File: src/rtl/mult_operand_sequencer_if.sv
// Request/operand bus between the multiplier front end and the operand sequencer.
interface mult_operand_sequencer_if #(
  parameter int WIDTH_P = 32,
  parameter int OP_W    = WIDTH_P / 2
);
  logic               start;
  logic [OP_W-1:0]    multiplicand;
  logic [OP_W-1:0]    multiplier;
  logic               abort;
  logic               ready;
  logic               busy;
  logic               flush;
  logic               add_shift;
  logic [WIDTH_P-1:0] A;
  logic               done;

  modport master (
    output start, multiplicand, multiplier, abort,
    input  ready, busy, flush, add_shift, A, done
  );

  modport slave (
    input  start, multiplicand, multiplier, abort,
    output ready, busy, flush, add_shift, A, done
  );
endinterface

File: src/rtl/mult_operand_sequencer.sv
// Operand/control stage feeding the shift-add accumulator: one gated partial product per RUN cycle.
// Optional SKIP_ZERO_EN: leave RUN early once no multiplier bits remain above the current step.
//
// state | meaning
// IDLE  | ready, waiting for start
// CLEAR | flush pulse to the accumulator
// RUN   | one partial product per cycle, step = multiplier bit index
// DONE  | done pulse, accumulator holds the final product
module mult_operand_sequencer #(
  parameter int WIDTH_P = 32,
  parameter int OP_W    = WIDTH_P / 2
) (
  input  logic                    clk,
  input  logic                    reset_n,
  mult_operand_sequencer_if.slave bus
);

  localparam int SW = (OP_W > 1) ? $clog2(OP_W) : 1;
  localparam logic [SW-1:0] LAST_STEP = SW'(OP_W - 1);

  typedef enum logic [1:0] {IDLE, CLEAR, RUN, DONE} state_t;

  state_t             state;
  logic [OP_W-1:0]    mcand;
  logic [OP_W-1:0]    mplier;
  logic [SW-1:0]      step;

  logic               ready_q;
  logic               busy_q;
  logic               flush_q;
  logic               add_shift_q;
  logic [WIDTH_P-1:0] a_q;
  logic               done_q;

  logic [SW-1:0]      step_nx;
  logic [WIDTH_P-1:0] mcand_ext;
  logic [WIDTH_P-1:0] a_first;
  logic [WIDTH_P-1:0] a_nx;
  logic               last_step;
  logic               skip_all;

  // Next-step operands come only from registers, so outputs never see inputs combinationally.
  assign step_nx   = step + SW'(1);
  assign mcand_ext = {{(WIDTH_P-OP_W){1'b0}}, mcand};
  assign a_first   = mplier[0] ? mcand_ext : '0;
  assign a_nx      = mplier[step_nx] ? (mcand_ext << step_nx) : '0;

`ifdef SKIP_ZERO_EN
  logic [OP_W-1:0] upper_bits;
  assign upper_bits = (mplier >> step) >> 1;
  assign last_step  = (step == LAST_STEP) || (upper_bits == '0);
  assign skip_all   = (mplier == '0);
`else
  assign last_step  = (step == LAST_STEP);
  assign skip_all   = 1'b0;
`endif

  always_ff @(posedge clk or negedge reset_n) begin
    if (!reset_n) begin
      state       <= IDLE;
      mcand       <= '0;
      mplier      <= '0;
      step        <= '0;
      ready_q     <= 1'b1;
      busy_q      <= 1'b0;
      flush_q     <= 1'b0;
      add_shift_q <= 1'b0;
      a_q         <= '0;
      done_q      <= 1'b0;
    end else begin
      flush_q <= 1'b0;
      done_q  <= 1'b0;
      case (state)
        IDLE: begin
          // abort outranks a same-cycle start
          if (bus.start && !bus.abort) begin
            mcand   <= bus.multiplicand;
            mplier  <= bus.multiplier;
            step    <= '0;
            state   <= CLEAR;
            ready_q <= 1'b0;
            busy_q  <= 1'b1;
            flush_q <= 1'b1;
          end
        end
        CLEAR: begin
          if (bus.abort) begin
            state   <= IDLE;
            ready_q <= 1'b1;
            busy_q  <= 1'b0;
            flush_q <= 1'b1;
          end else if (skip_all) begin
            state  <= DONE;
            done_q <= 1'b1;
          end else begin
            state       <= RUN;
            step        <= '0;
            add_shift_q <= mplier[0];
            a_q         <= a_first;
          end
        end
        RUN: begin
          if (bus.abort) begin
            state       <= IDLE;
            ready_q     <= 1'b1;
            busy_q      <= 1'b0;
            flush_q     <= 1'b1;
            add_shift_q <= 1'b0;
            a_q         <= '0;
          end else if (last_step) begin
            state       <= DONE;
            done_q      <= 1'b1;
            add_shift_q <= 1'b0;
            a_q         <= '0;
          end else begin
            step        <= step_nx;
            add_shift_q <= mplier[step_nx];
            a_q         <= a_nx;
          end
        end
        DONE: begin
          state   <= IDLE;
          ready_q <= 1'b1;
          busy_q  <= 1'b0;
        end
        default: begin
          state       <= IDLE;
          ready_q     <= 1'b1;
          busy_q      <= 1'b0;
          add_shift_q <= 1'b0;
          a_q         <= '0;
        end
      endcase
    end
  end

  assign bus.ready     = ready_q;
  assign bus.busy      = busy_q;
  assign bus.flush     = flush_q;
  assign bus.add_shift = add_shift_q;
  assign bus.A         = a_q;
  assign bus.done      = done_q;

endmodule

File: src/flat_wrapper.sv
// flat-port wrapper written by rule: the top's interface ports become plain ports
module mult_operand_sequencer_flat 
#(
  parameter int WIDTH_P = 32,
  parameter int OP_W    = WIDTH_P / 2
)
  (clk, reset_n, bus_start, bus_multiplicand, bus_multiplier, bus_abort, bus_ready, bus_busy, bus_flush, bus_add_shift, bus_A, bus_done);
  mult_operand_sequencer_if #(.WIDTH_P(WIDTH_P), .OP_W(OP_W)) bus_i ();
  input  logic clk;
  input  logic reset_n;
  input wire logic [$bits(bus_i.start)-1:0] bus_start;
  input wire logic [$bits(bus_i.multiplicand)-1:0] bus_multiplicand;
  input wire logic [$bits(bus_i.multiplier)-1:0] bus_multiplier;
  input wire logic [$bits(bus_i.abort)-1:0] bus_abort;
  output wire logic [$bits(bus_i.ready)-1:0] bus_ready;
  output wire logic [$bits(bus_i.busy)-1:0] bus_busy;
  output wire logic [$bits(bus_i.flush)-1:0] bus_flush;
  output wire logic [$bits(bus_i.add_shift)-1:0] bus_add_shift;
  output wire logic [$bits(bus_i.A)-1:0] bus_A;
  output wire logic [$bits(bus_i.done)-1:0] bus_done;
  assign bus_i.start = bus_start;
  assign bus_i.multiplicand = bus_multiplicand;
  assign bus_i.multiplier = bus_multiplier;
  assign bus_i.abort = bus_abort;
  assign bus_ready = bus_i.ready;
  assign bus_busy = bus_i.busy;
  assign bus_flush = bus_i.flush;
  assign bus_add_shift = bus_i.add_shift;
  assign bus_A = bus_i.A;
  assign bus_done = bus_i.done;
  mult_operand_sequencer #(.WIDTH_P(WIDTH_P), .OP_W(OP_W)) u_core (.clk(clk), .reset_n(reset_n), .bus(bus_i));
endmodule
File: config.mk
export PLATFORM = asap7
export DESIGN_NAME = mult_operand_sequencer_flat
export DESIGN_NICKNAME = d
export VERILOG_FILES = /design/src/rtl/mult_operand_sequencer_if.sv /design/src/rtl/mult_operand_sequencer.sv /design/src/flat_wrapper.sv
export SDC_FILE = /design/constraint.sdc
export NUM_CORES = 1
export LEC_CHECK = 0
export ABC_AREA = 1
export BUFFER_PORTS_ARGS = -buffer_cell BUFx4_ASAP7_75t_R
export CAP_MARGIN = 20
export CORE_MARGIN = 1
export CORE_UTILIZATION = 36
export CORNER = WC
export DETAILED_ROUTE_END_ITERATION = 12
export PLACE_DENSITY = 0.59
export SLEW_MARGIN = 5
export SYNTH_ARGS = -nofsm -noshare
export SYNTH_HDL_FRONTEND = slang
export SYNTH_SLANG_ARGS = --single-unit
File: constraint.sdc
# times in ps, capacitances in fF
create_clock -name clk -period 535 [get_ports clk]
set_input_delay 26.75 -clock clk [delete_from_list [all_inputs] [get_ports clk]]
set_output_delay 26.75 -clock clk [all_outputs]
set_load 1 [all_outputs]
==> results of run 1 <==
-- metrics by stage --
stage	std cells	hold slack (ps)
final	840	12.2
after global placement	753	69.3
after detailed placement	753	70.0
after CTS	840	8.46
after global routing	840	5.42
after floorplan	592	-16.1
-- layout by cell type, fill, tap and decap left out, drive strengths merged --
cell type and count:
OAI22 5, NOR2 94, OA22 1, OA21 12
AOI22 15, XOR2 4, AO32 1, OAI21 47
AND2 19, OR4 1, INV 67, NAND2 53
AO22 2, DFFASRHQN 74, XNOR2 1, TIELO 1
AO21 52, AND3 5, NAND3 3, NOR3 2
OR2 4, TIEHI 74, AOI21 28, OR3 2
BUF 173
-- routing by layer --
metal | global-route usage | routed length, um
M2 | 0.173 | 596
M3 | 0.156 | 743
M4 | 0.0194 | 86
M5 | 0.0254 | 52
M6 | 0 | 0
M7 | 0 | 0
-- cells by family after synthesis --
family | Yosys count
buffers and inverters | 92
AO/OA/AOI/OAI | 163
XOR/XNOR | 5
other | 2
AND/OR/NAND/NOR | 183
flip-flops | 74
-- cell type report --
cell class / instances / area, sq um
fill: 1001 / 97.7
multi-input combinational: 351 / 35.2
sequential: 74 / 28.1
timing repair buffer: 161 / 14.3
tie: 75 / 3.28
tap: 100 / 2.92
inverter: 63 / 2.78
clock buffer: 12 / 1.37
clock inverter: 4 / 0.292
-- power by group --
part           switching [mW]  total [mW]  internal [mW]  leakage, nW
clock                  0.0447      0.0832         0.0385         27.6
sequential             0.0231       0.159          0.135          160
combinational           0.128       0.239          0.110          741
-- registers in the layout, indices dropped and copies added (netlist names) --
register and flops:
u_core.bus.A 31, u_core.bus.add_shift 1, u_core.bus.busy 1, u_core.bus.done 1
u_core.bus.flush 1, u_core.bus.ready 1, u_core.mcand 16, u_core.mplier 16
u_core.state 2, u_core.step 4
-- how the worst min path moves through the flow --
stage                     startpoint                    to  slack, ps  depth (start not counted)
final                      bus_start      u_core.bus.ready         12                          4
after floorplan              reset_n      u_core.bus.ready        -16                          0
after global placement       reset_n  u_core.bus.add_shift         69                          1
after CTS                  bus_start      u_core.bus.ready          8                          4
after detailed placement     reset_n      u_core.bus.A[16]         70                          1
after global routing       bus_start      u_core.bus.ready          5                          4
-- worst max-delay path, stage by stage, from the launching register on --
cell and delay (ps):
DFFASRHQNx1 137, BUFx6f 58, XNOR2x1 48, BUFx5 63, NAND2x1 31, NAND2x1 22
OR2x2 42, AOI21x1 22, NOR2x1 25, OAI21x1 20
==> results.json, run 1 <==
{
  "num_vias": 5048,
  "synth_top_area_frac": 0.408,
  "crit_start": "u_core.step[0]",
  "clkSinkCount": 74,
  "finalMaxSlewViolations": 0,
  "nets": 771,
  "r2r-end": "u_core.bus.A[15]",
  "status": "completed",
  "synthTopCellsByArea": "DFFASRHQNx1, NOR2x1, OAI21x1",
  "tritoncts": "done",
  "hp-class": "primary input to register",
  "critPathKind": "register to register",
  "diodes": 0,
  "synth_area_per_cell_sq_um": 0.132,
  "power_mw": 0.481,
  "num_rows": 50,
  "synth_comb_area_leader": "compound AO/OA/AOI/OAI gates",
  "drv_cap": 0,
  "seq_area_frac_synth": 0.408,
  "synth_async_sr_flop_share": 1.00,
  "placeableCoreArea_sq_um": 186,
  "first_global_vias": 4997,
  "cp-endpoint": "u_core.bus.A[15]",
  "gp_congestion": 0.547,
  "fmax_mhz": 1970,
  "setup_tns_ps": 0,
  "dp_hpwl_um": 1130,
  "final_util": 0.475,
  "synth-xor-area-share": 0.0119,
  "clk_latency_ps": 95,
  "yosys_warnings": 1,
  "post-synth-top-count-cell": "NOR2x1",
  "synth_compound_area_frac": 0.262,
  "first_pass_iters": 5,
  "yosysUniqueCellTypes": 31,
  "slew_headroom": 0.513,
  "drt-wirelength-per-cell_um": 1.76,
  "root_buffer": "BUFx4",
  "finish.instance_area_sq_um": 88.2,
  "vdd_ir_drop_max_uv": 1690,
  "dieHeight_um": 15.8,
  "p_leak_nw": 928,
  "start_util": 0.369,
  "synth-simple-area-share": 0.239,
  "powerDensity_nw_per_um2": 5450,
  "rsz0062_at_grt": "no",
  "worst_pin_slew_ps": 156,
  "drc_errors": 0,
  "grt_max_degree": 52,
  "synth_flop_cell": "DFFASRHQNx1",
  "syn_area_sq_um": 68.7,
  "io_buffers": 71,
  "ant_nets": 0,
  "routed_wirelength_um": 1480,
  "track_usage": 0.0766,
  "cp.arrival_ps": 566,
  "critPathCaptureType": "register",
  "ff2ff_path_depth": 9,
  "cts_setup_buffers": 0,
  "die_area_sq_um": 250,
  "cp-start-kind": "register",
  "hold_viol_final": 0,
  "htreeDepth": 3,
  "die_width_um": 15.8,
  "place_worst_setup_slack_ps": 37.2,
  "synthAdderAreaFrac": 0,
  "cts_max_path_buffers": 2,
  "clkSlewWorstSetupHoldPaths_ps": 37,
  "numCtsBuffers": 9,
  "period_needed_ps": 507,
  "grt_pass1_wl_um": 2430,
  "synth_top_cell_by_area": "DFFASRHQNx1",
  "syn_to_final_growth_pct": 28.5,
  "r2r_slack_ps": 28,
  "skew_ps": 7.70,
  "syn_inst": 519,
  "min_period_over_period": 0.948,
  "netlist_top_cells_count": "NOR2x1, DFFASRHQNx1, INVx1",
  "required_ps": 594,
  "gr-total-overflow": 0,
  "hold_buffers": 71,
  "critPathMaxFanout": 17,
  "drive_gt1_frac": 0.297,
  "worstReg2RegStart": "u_core.step[0]",
  "finalSetupViolCount": 0,
  "post_dp_cell_area_sq_um": 81.3,
  "drt_iter0_drc": 101,
  "vias_per_cell": 6.01,
  "setup_slack_ps": 27.7,
  "ys_ff_latch": 74,
  "io_pins": 73
}
Power figures use the tool's default switching activity.
==> run 2, diff against run 1 <==
Settings changed: CELL_PAD_IN_SITES_DETAIL_PLACEMENT set to 0, CELL_PAD_IN_SITES_GLOBAL_PLACEMENT set to 1, PLACE_DENSITY 0.59 to 0.7.
==> run 2 against run 1 <==
Net effect:
- sequential share of layout area shrank 0.20 points
- combinational power is essentially flat
- die area is the same
- cell count grew 0.48%
- largest power group unchanged
==> results.json, run 2 (synthesis results as in run 1) <==
{
  "cts_max_path_buffers": 2,
  "first_global_vias": 5101,
  "ff2ff_path_depth": 9,
  "nets": 775,
  "htreeDepth": 3,
  "status": "completed",
  "io_buffers": 71,
  "grt_pass1_wl_um": 2450,
  "die_area_sq_um": 250,
  "track_usage": 0.0777,
  "layout_commonest_cell": "NOR2x1",
  "critPathMaxFanout": 7,
  "cp.arrival_ps": 571,
  "drive_gt1_frac": 0.302,
  "hold_viol_final": 0,
  "dp_hpwl_um": 1160,
  "num_rows": 50,
  "nFillCells": 1030,
  "min_to": "u_core.bus.ready",
  "hold_path_startpoint": "bus_start",
  "diodes": 0,
  "cp-start-kind": "register",
  "finalSetupViolCount": 0,
  "clkSinkCount": 74,
  "placeableCoreArea_sq_um": 186,
  "setup_tns_ps": 0,
  "place_worst_setup_slack_ps": 7.71,
  "ant_nets": 0,
  "required_ps": 591,
  "die_width_um": 15.8,
  "start_util": 0.369,
  "clk_latency_ps": 93,
  "period_needed_ps": 514,
  "crit_slowest_cell": "DFFASRHQNx1",
  "worstReg2RegStart": "u_core.step[0]",
  "io_pins": 73,
  "skew_ps": 7.22,
  "drc_errors": 0,
  "dieHeight_um": 15.8,
  "slew_headroom": 0.258,
  "root_buffer": "BUFx4",
  "min_period_over_period": 0.961,
  "mostFrequentLayoutCells": "NOR2x1, BUFx2, BUFx4",
  "gr-total-overflow": 0,
  "critPathKind": "register to register",
  "clkSlewWorstSetupHoldPaths_ps": 35,
  "syn_to_final_growth_pct": 29.3,
  "finalMaxSlewViolations": 0,
  "hold-path-cell-count": 4,
  "r2r_slack_ps": 21,
  "seqCellArea_sq_um": 28.1,
  "vdd_ir_drop_max_uv": 1540,
  "critPathCaptureType": "register",
  "max_stage_delay_ps": 139,
  "largest_reg_flops": 31,
  "drv_cap": 0,
  "crit_chain": "BUFx3 > NOR3x1 > NOR2x1 > NOR3x1 > OAI21x1 > NOR2x1 > BUFx2 > INVx1 > OAI22x1",
  "drt-wirelength-per-cell_um": 1.80,
  "setup_slack_ps": 20.9,
  "worst_pin_slew_ps": 237,
  "fmax_mhz": 1950,
  "grt_max_degree": 52,
  "num_vias": 5123,
  "tritoncts": "done",
  "r2r-end": "u_core.bus.A[25]",
  "p_leak_nw": 941,
  "gp_congestion": 0.539,
  "drt_iter0_drc": 111,
  "routed_wirelength_um": 1520,
  "vias_per_cell": 6.07,
  "numCtsBuffers": 9,
  "hp-class": "primary input to register",
  "powerDensity_nw_per_um2": 5590,
  "rsz0062_at_grt": "no",
  "multi_input_area_sq_um": 35.2,
  "first_pass_iters": 4
}
==> run 2: worst max path at each step <==
stage	start	end	slack (ps)	depth (start not counted)
finish	u_core.step[0]	u_core.bus.A[25]	21	9
global route	u_core.step[0]	u_core.bus.A[25]	5	9
CTS	u_core.step[0]	u_core.bus.A[25]	2	9
detailed placement	u_core.step[0]	u_core.bus.A[25]	8	9
global placement	u_core.step[0]	u_core.bus.A[25]	17	9
floorplan	u_core.step[0]	u_core.bus.A[22]	37	8
==> run 2: power breakdown <==
group          internal, mW  switching (mW)  total [mW]  leakage (nW)
combinational         0.112           0.129       0.242           746
clock                0.0533          0.0421      0.0955          35.1
sequential            0.135          0.0232       0.159           160
total                 0.301           0.195       0.496           941
==> run 2: area by class of cell <==
class / count / area share
multi-input cells: 351 / 0.397
flip-flops and latches: 74 / 0.316
repair buffers: 165 / 0.164
tie cells: 75 / 0.0369
well taps: 100 / 0.0328
inverters: 63 / 0.0315
clock buffers: 16 / 0.0225
==> run 2: stage by stage <==
stage | utilization | cells | hold WS [ps] | power [mW] | cell area (sq um)
final | 0.478 | 844 | 18.2 | 0.496 | 88.8
after global routing | 0.478 | 844 | 11.6 | 0.518 | 88.8
after CTS | 0.476 | 840 | 14.3 | 0.498 | 88.5
after detailed placement | 0.437 | 753 | 62.3 | 0.397 | 81.3
after global placement | 0.437 | 753 | 63.0 | 0.395 | 81.3
after floorplan | - | 592 | -16.1 | 0.341 | 71.9
==> run 2: per-layer routing <==
metal  vias up  wire, um  global-route usage
M1        2033         -                   -
M2        2880       614               0.172
M3         159       786               0.163
M4          51        76              0.0232
M5           0        42              0.0203
M6           0         0                   0
M7           -         0                   0
==> run 2: repair_timing <==
item,4_1_cts,5_1_grt
hold buffers,71,0
setup buffers,0,4
resized for setup,0,2
endpoints found under the setup margin,0,19
hold endpoints to repair,69,0
==> run 2: worst max-delay path: cells and delay by family, from the launching register on <==
kind | cells | cell delay (ps)
compound gates | 2 | 54
buf+inv | 3 | 143
flops | 1 | 139
simple gates | 4 | 139
==> run 3, diff against run 2 <==
Settings changed: GPL_TIMING_DRIVEN set to 0.
==> run 3 against run 2 <==
Net effect:
- via count about the same
- combinational power increased by 2%
- register-to-register slack improved by 5 ps
- largest power group unchanged
- clock-buffer cell count decreased by 1
==> results.json, run 3 (synthesis results as in run 1) <==
{
  "status": "completed",
  "dp_hpwl_um": 1190,
  "routed_wirelength_um": 1530,
  "crit_slowest_cell": "DFFASRHQNx1",
  "track_usage": 0.0786,
  "setup_slack_ps": 25.4,
  "cp.arrival_ps": 573,
  "drv_cap": 0,
  "cp_num_buf_inv": 4,
  "crit_chain": "BUFx2 > INVx1 > XOR2x2 > BUFx2 > BUFx3 > NOR2x1 > OAI21x1 > OAI21x1 > OAI21x1",
  "root_buffer": "BUFx4",
  "hold_viol_final": 0,
  "first_global_vias": 5023,
  "grt_max_degree": 75,
  "p_leak_nw": 971,
  "die_width_um": 15.8,
  "start_util": 0.369,
  "largest_reg_flops": 31,
  "syn_to_final_growth_pct": 31.3,
  "period_needed_ps": 510,
  "dp.cells": 763,
  "path_delay_family": "buffers and inverters",
  "diodes": 0,
  "mostFrequentLayoutCells": "BUFx2, NOR2x1, BUFx4",
  "hp-class": "primary input to register",
  "required_ps": 598,
  "cp-start-kind": "register",
  "critPathCaptureType": "register",
  "critPathKind": "register to register",
  "clkSlewWorstSetupHoldPaths_ps": 35,
  "first_pass_iters": 4,
  "finalSetupViolCount": 0,
  "htreeDepth": 3,
  "cpMostUsedCell": "OAI21x1",
  "num_vias": 5121,
  "io_pins": 73,
  "powerDensity_nw_per_um2": 5430,
  "cts_max_path_buffers": 2,
  "max_stage_delay_ps": 84,
  "gp_congestion": 0.566,
  "skew_ps": 6.78,
  "vias_per_cell": 5.98,
  "finish.instance_area_sq_um": 90.1,
  "dieHeight_um": 15.8,
  "post_dp_cell_area_sq_um": 82.0,
  "clk_latency_ps": 94,
  "drive_gt1_frac": 0.316,
  "place_worst_setup_slack_ps": -32.4,
  "clkSinkCount": 74,
  "drt-wirelength-per-cell_um": 1.79,
  "tritoncts": "done",
  "numCtsBuffers": 9,
  "setup_tns_ps": 0,
  "critPathMaxFanout": 10,
  "num_rows": 50,
  "min_period_over_period": 0.953,
  "gr-total-overflow": 0,
  "placeableCoreArea_sq_um": 186,
  "nets": 787,
  "drt_iter0_drc": 80,
  "die_area_sq_um": 250,
  "final_cells": 856,
  "io_buffers": 71,
  "rsz0062_at_grt": "no",
  "fmax_mhz": 1960,
  "vdd_ir_drop_max_uv": 1630,
  "grt_pass1_wl_um": 2470,
  "layout_commonest_cell": "BUFx2",
  "finalMaxSlewViolations": 0,
  "worst_pin_slew_ps": 156,
  "power_mw": 0.490,
  "slew_headroom": 0.512,
  "drc_errors": 0,
  "ant_nets": 0
}
[run 3: cell types whose count changed in the layout (fill, tap and decap cells not counted), moves of 2 or more]
cell,change
BUFx16f,+2
BUFx2,+12
BUFx5,-4
NOR2x1,-2
NOR2x2,+2
[run 3: worst register-to-register path, stage by stage, from the launching register on]
cell,delay [ps]
DFFASRHQNx1,84
BUFx2,47
INVx1,32
XOR2x2,64
BUFx2,62
BUFx3,72
NOR2x1,45
OAI21x1,30
OAI21x1,24
OAI21x1,20
[run 3: final timing paths]
path	startpoint	end	slack [ps]	depth (start not counted)
max in group asynchronous	reset_n	u_core.bus.ready	447	5
worst min-delay path	bus_start	u_core.bus.ready	15	4
worst min register to register	u_core.bus.A[7]	u_core.bus.A[7]	84	1
worst max register to register	u_core.step[2]	u_core.bus.A[16]	25	9
worst max-delay path	u_core.step[2]	u_core.bus.A[16]	25	9
min in group asynchronous	reset_n	u_core.bus.A[9]	30	5
[run 3: per-layer routing]
metal,global-route usage,up-vias,wire length [um]
M1,-,2055,-
M6,0,0,0
M4,0.0248,40,94
M2,0.174,2856,621
M7,0,-,0
M5,0.0198,0,45
M3,0.164,170,768
[run 3: per-stage QoR]
stage                      util  hold slack (ps)
after floorplan               -            -16.1
after global placement    0.441             74.9
after detailed placement  0.441             75.2
after CTS                 0.478             12.3
after global routing      0.485             9.86
final                     0.485             15.5
[run 3: what timing repair did]
action | 4_1_cts | 5_1_grt
hold endpoints to repair | 106 | 47
pin swaps | 1 | 1
setup buffers | 2 | 4
endpoints found under the setup margin | 12 | 21
hold buffers | 67 | 3
resized for setup | 2 | 3
[run 3: area by class of cell]
type	instances	area (sq um)
buffer	28	2.46
inverter	63	2.81
clock buffer	15	1.69
fill	1031	95.7
tap	100	2.92
timing repair buffer	149	13.5
clock inverter	1	0.0729
sequential	74	28.1
tie	75	3.28
multi-input combinational	351	35.3
[run 3: where the power goes]
group / switching [mW] / internal, mW
clock: 0.0424 / 0.0443
sequential: 0.0218 / 0.135
combinational: 0.132 / 0.113
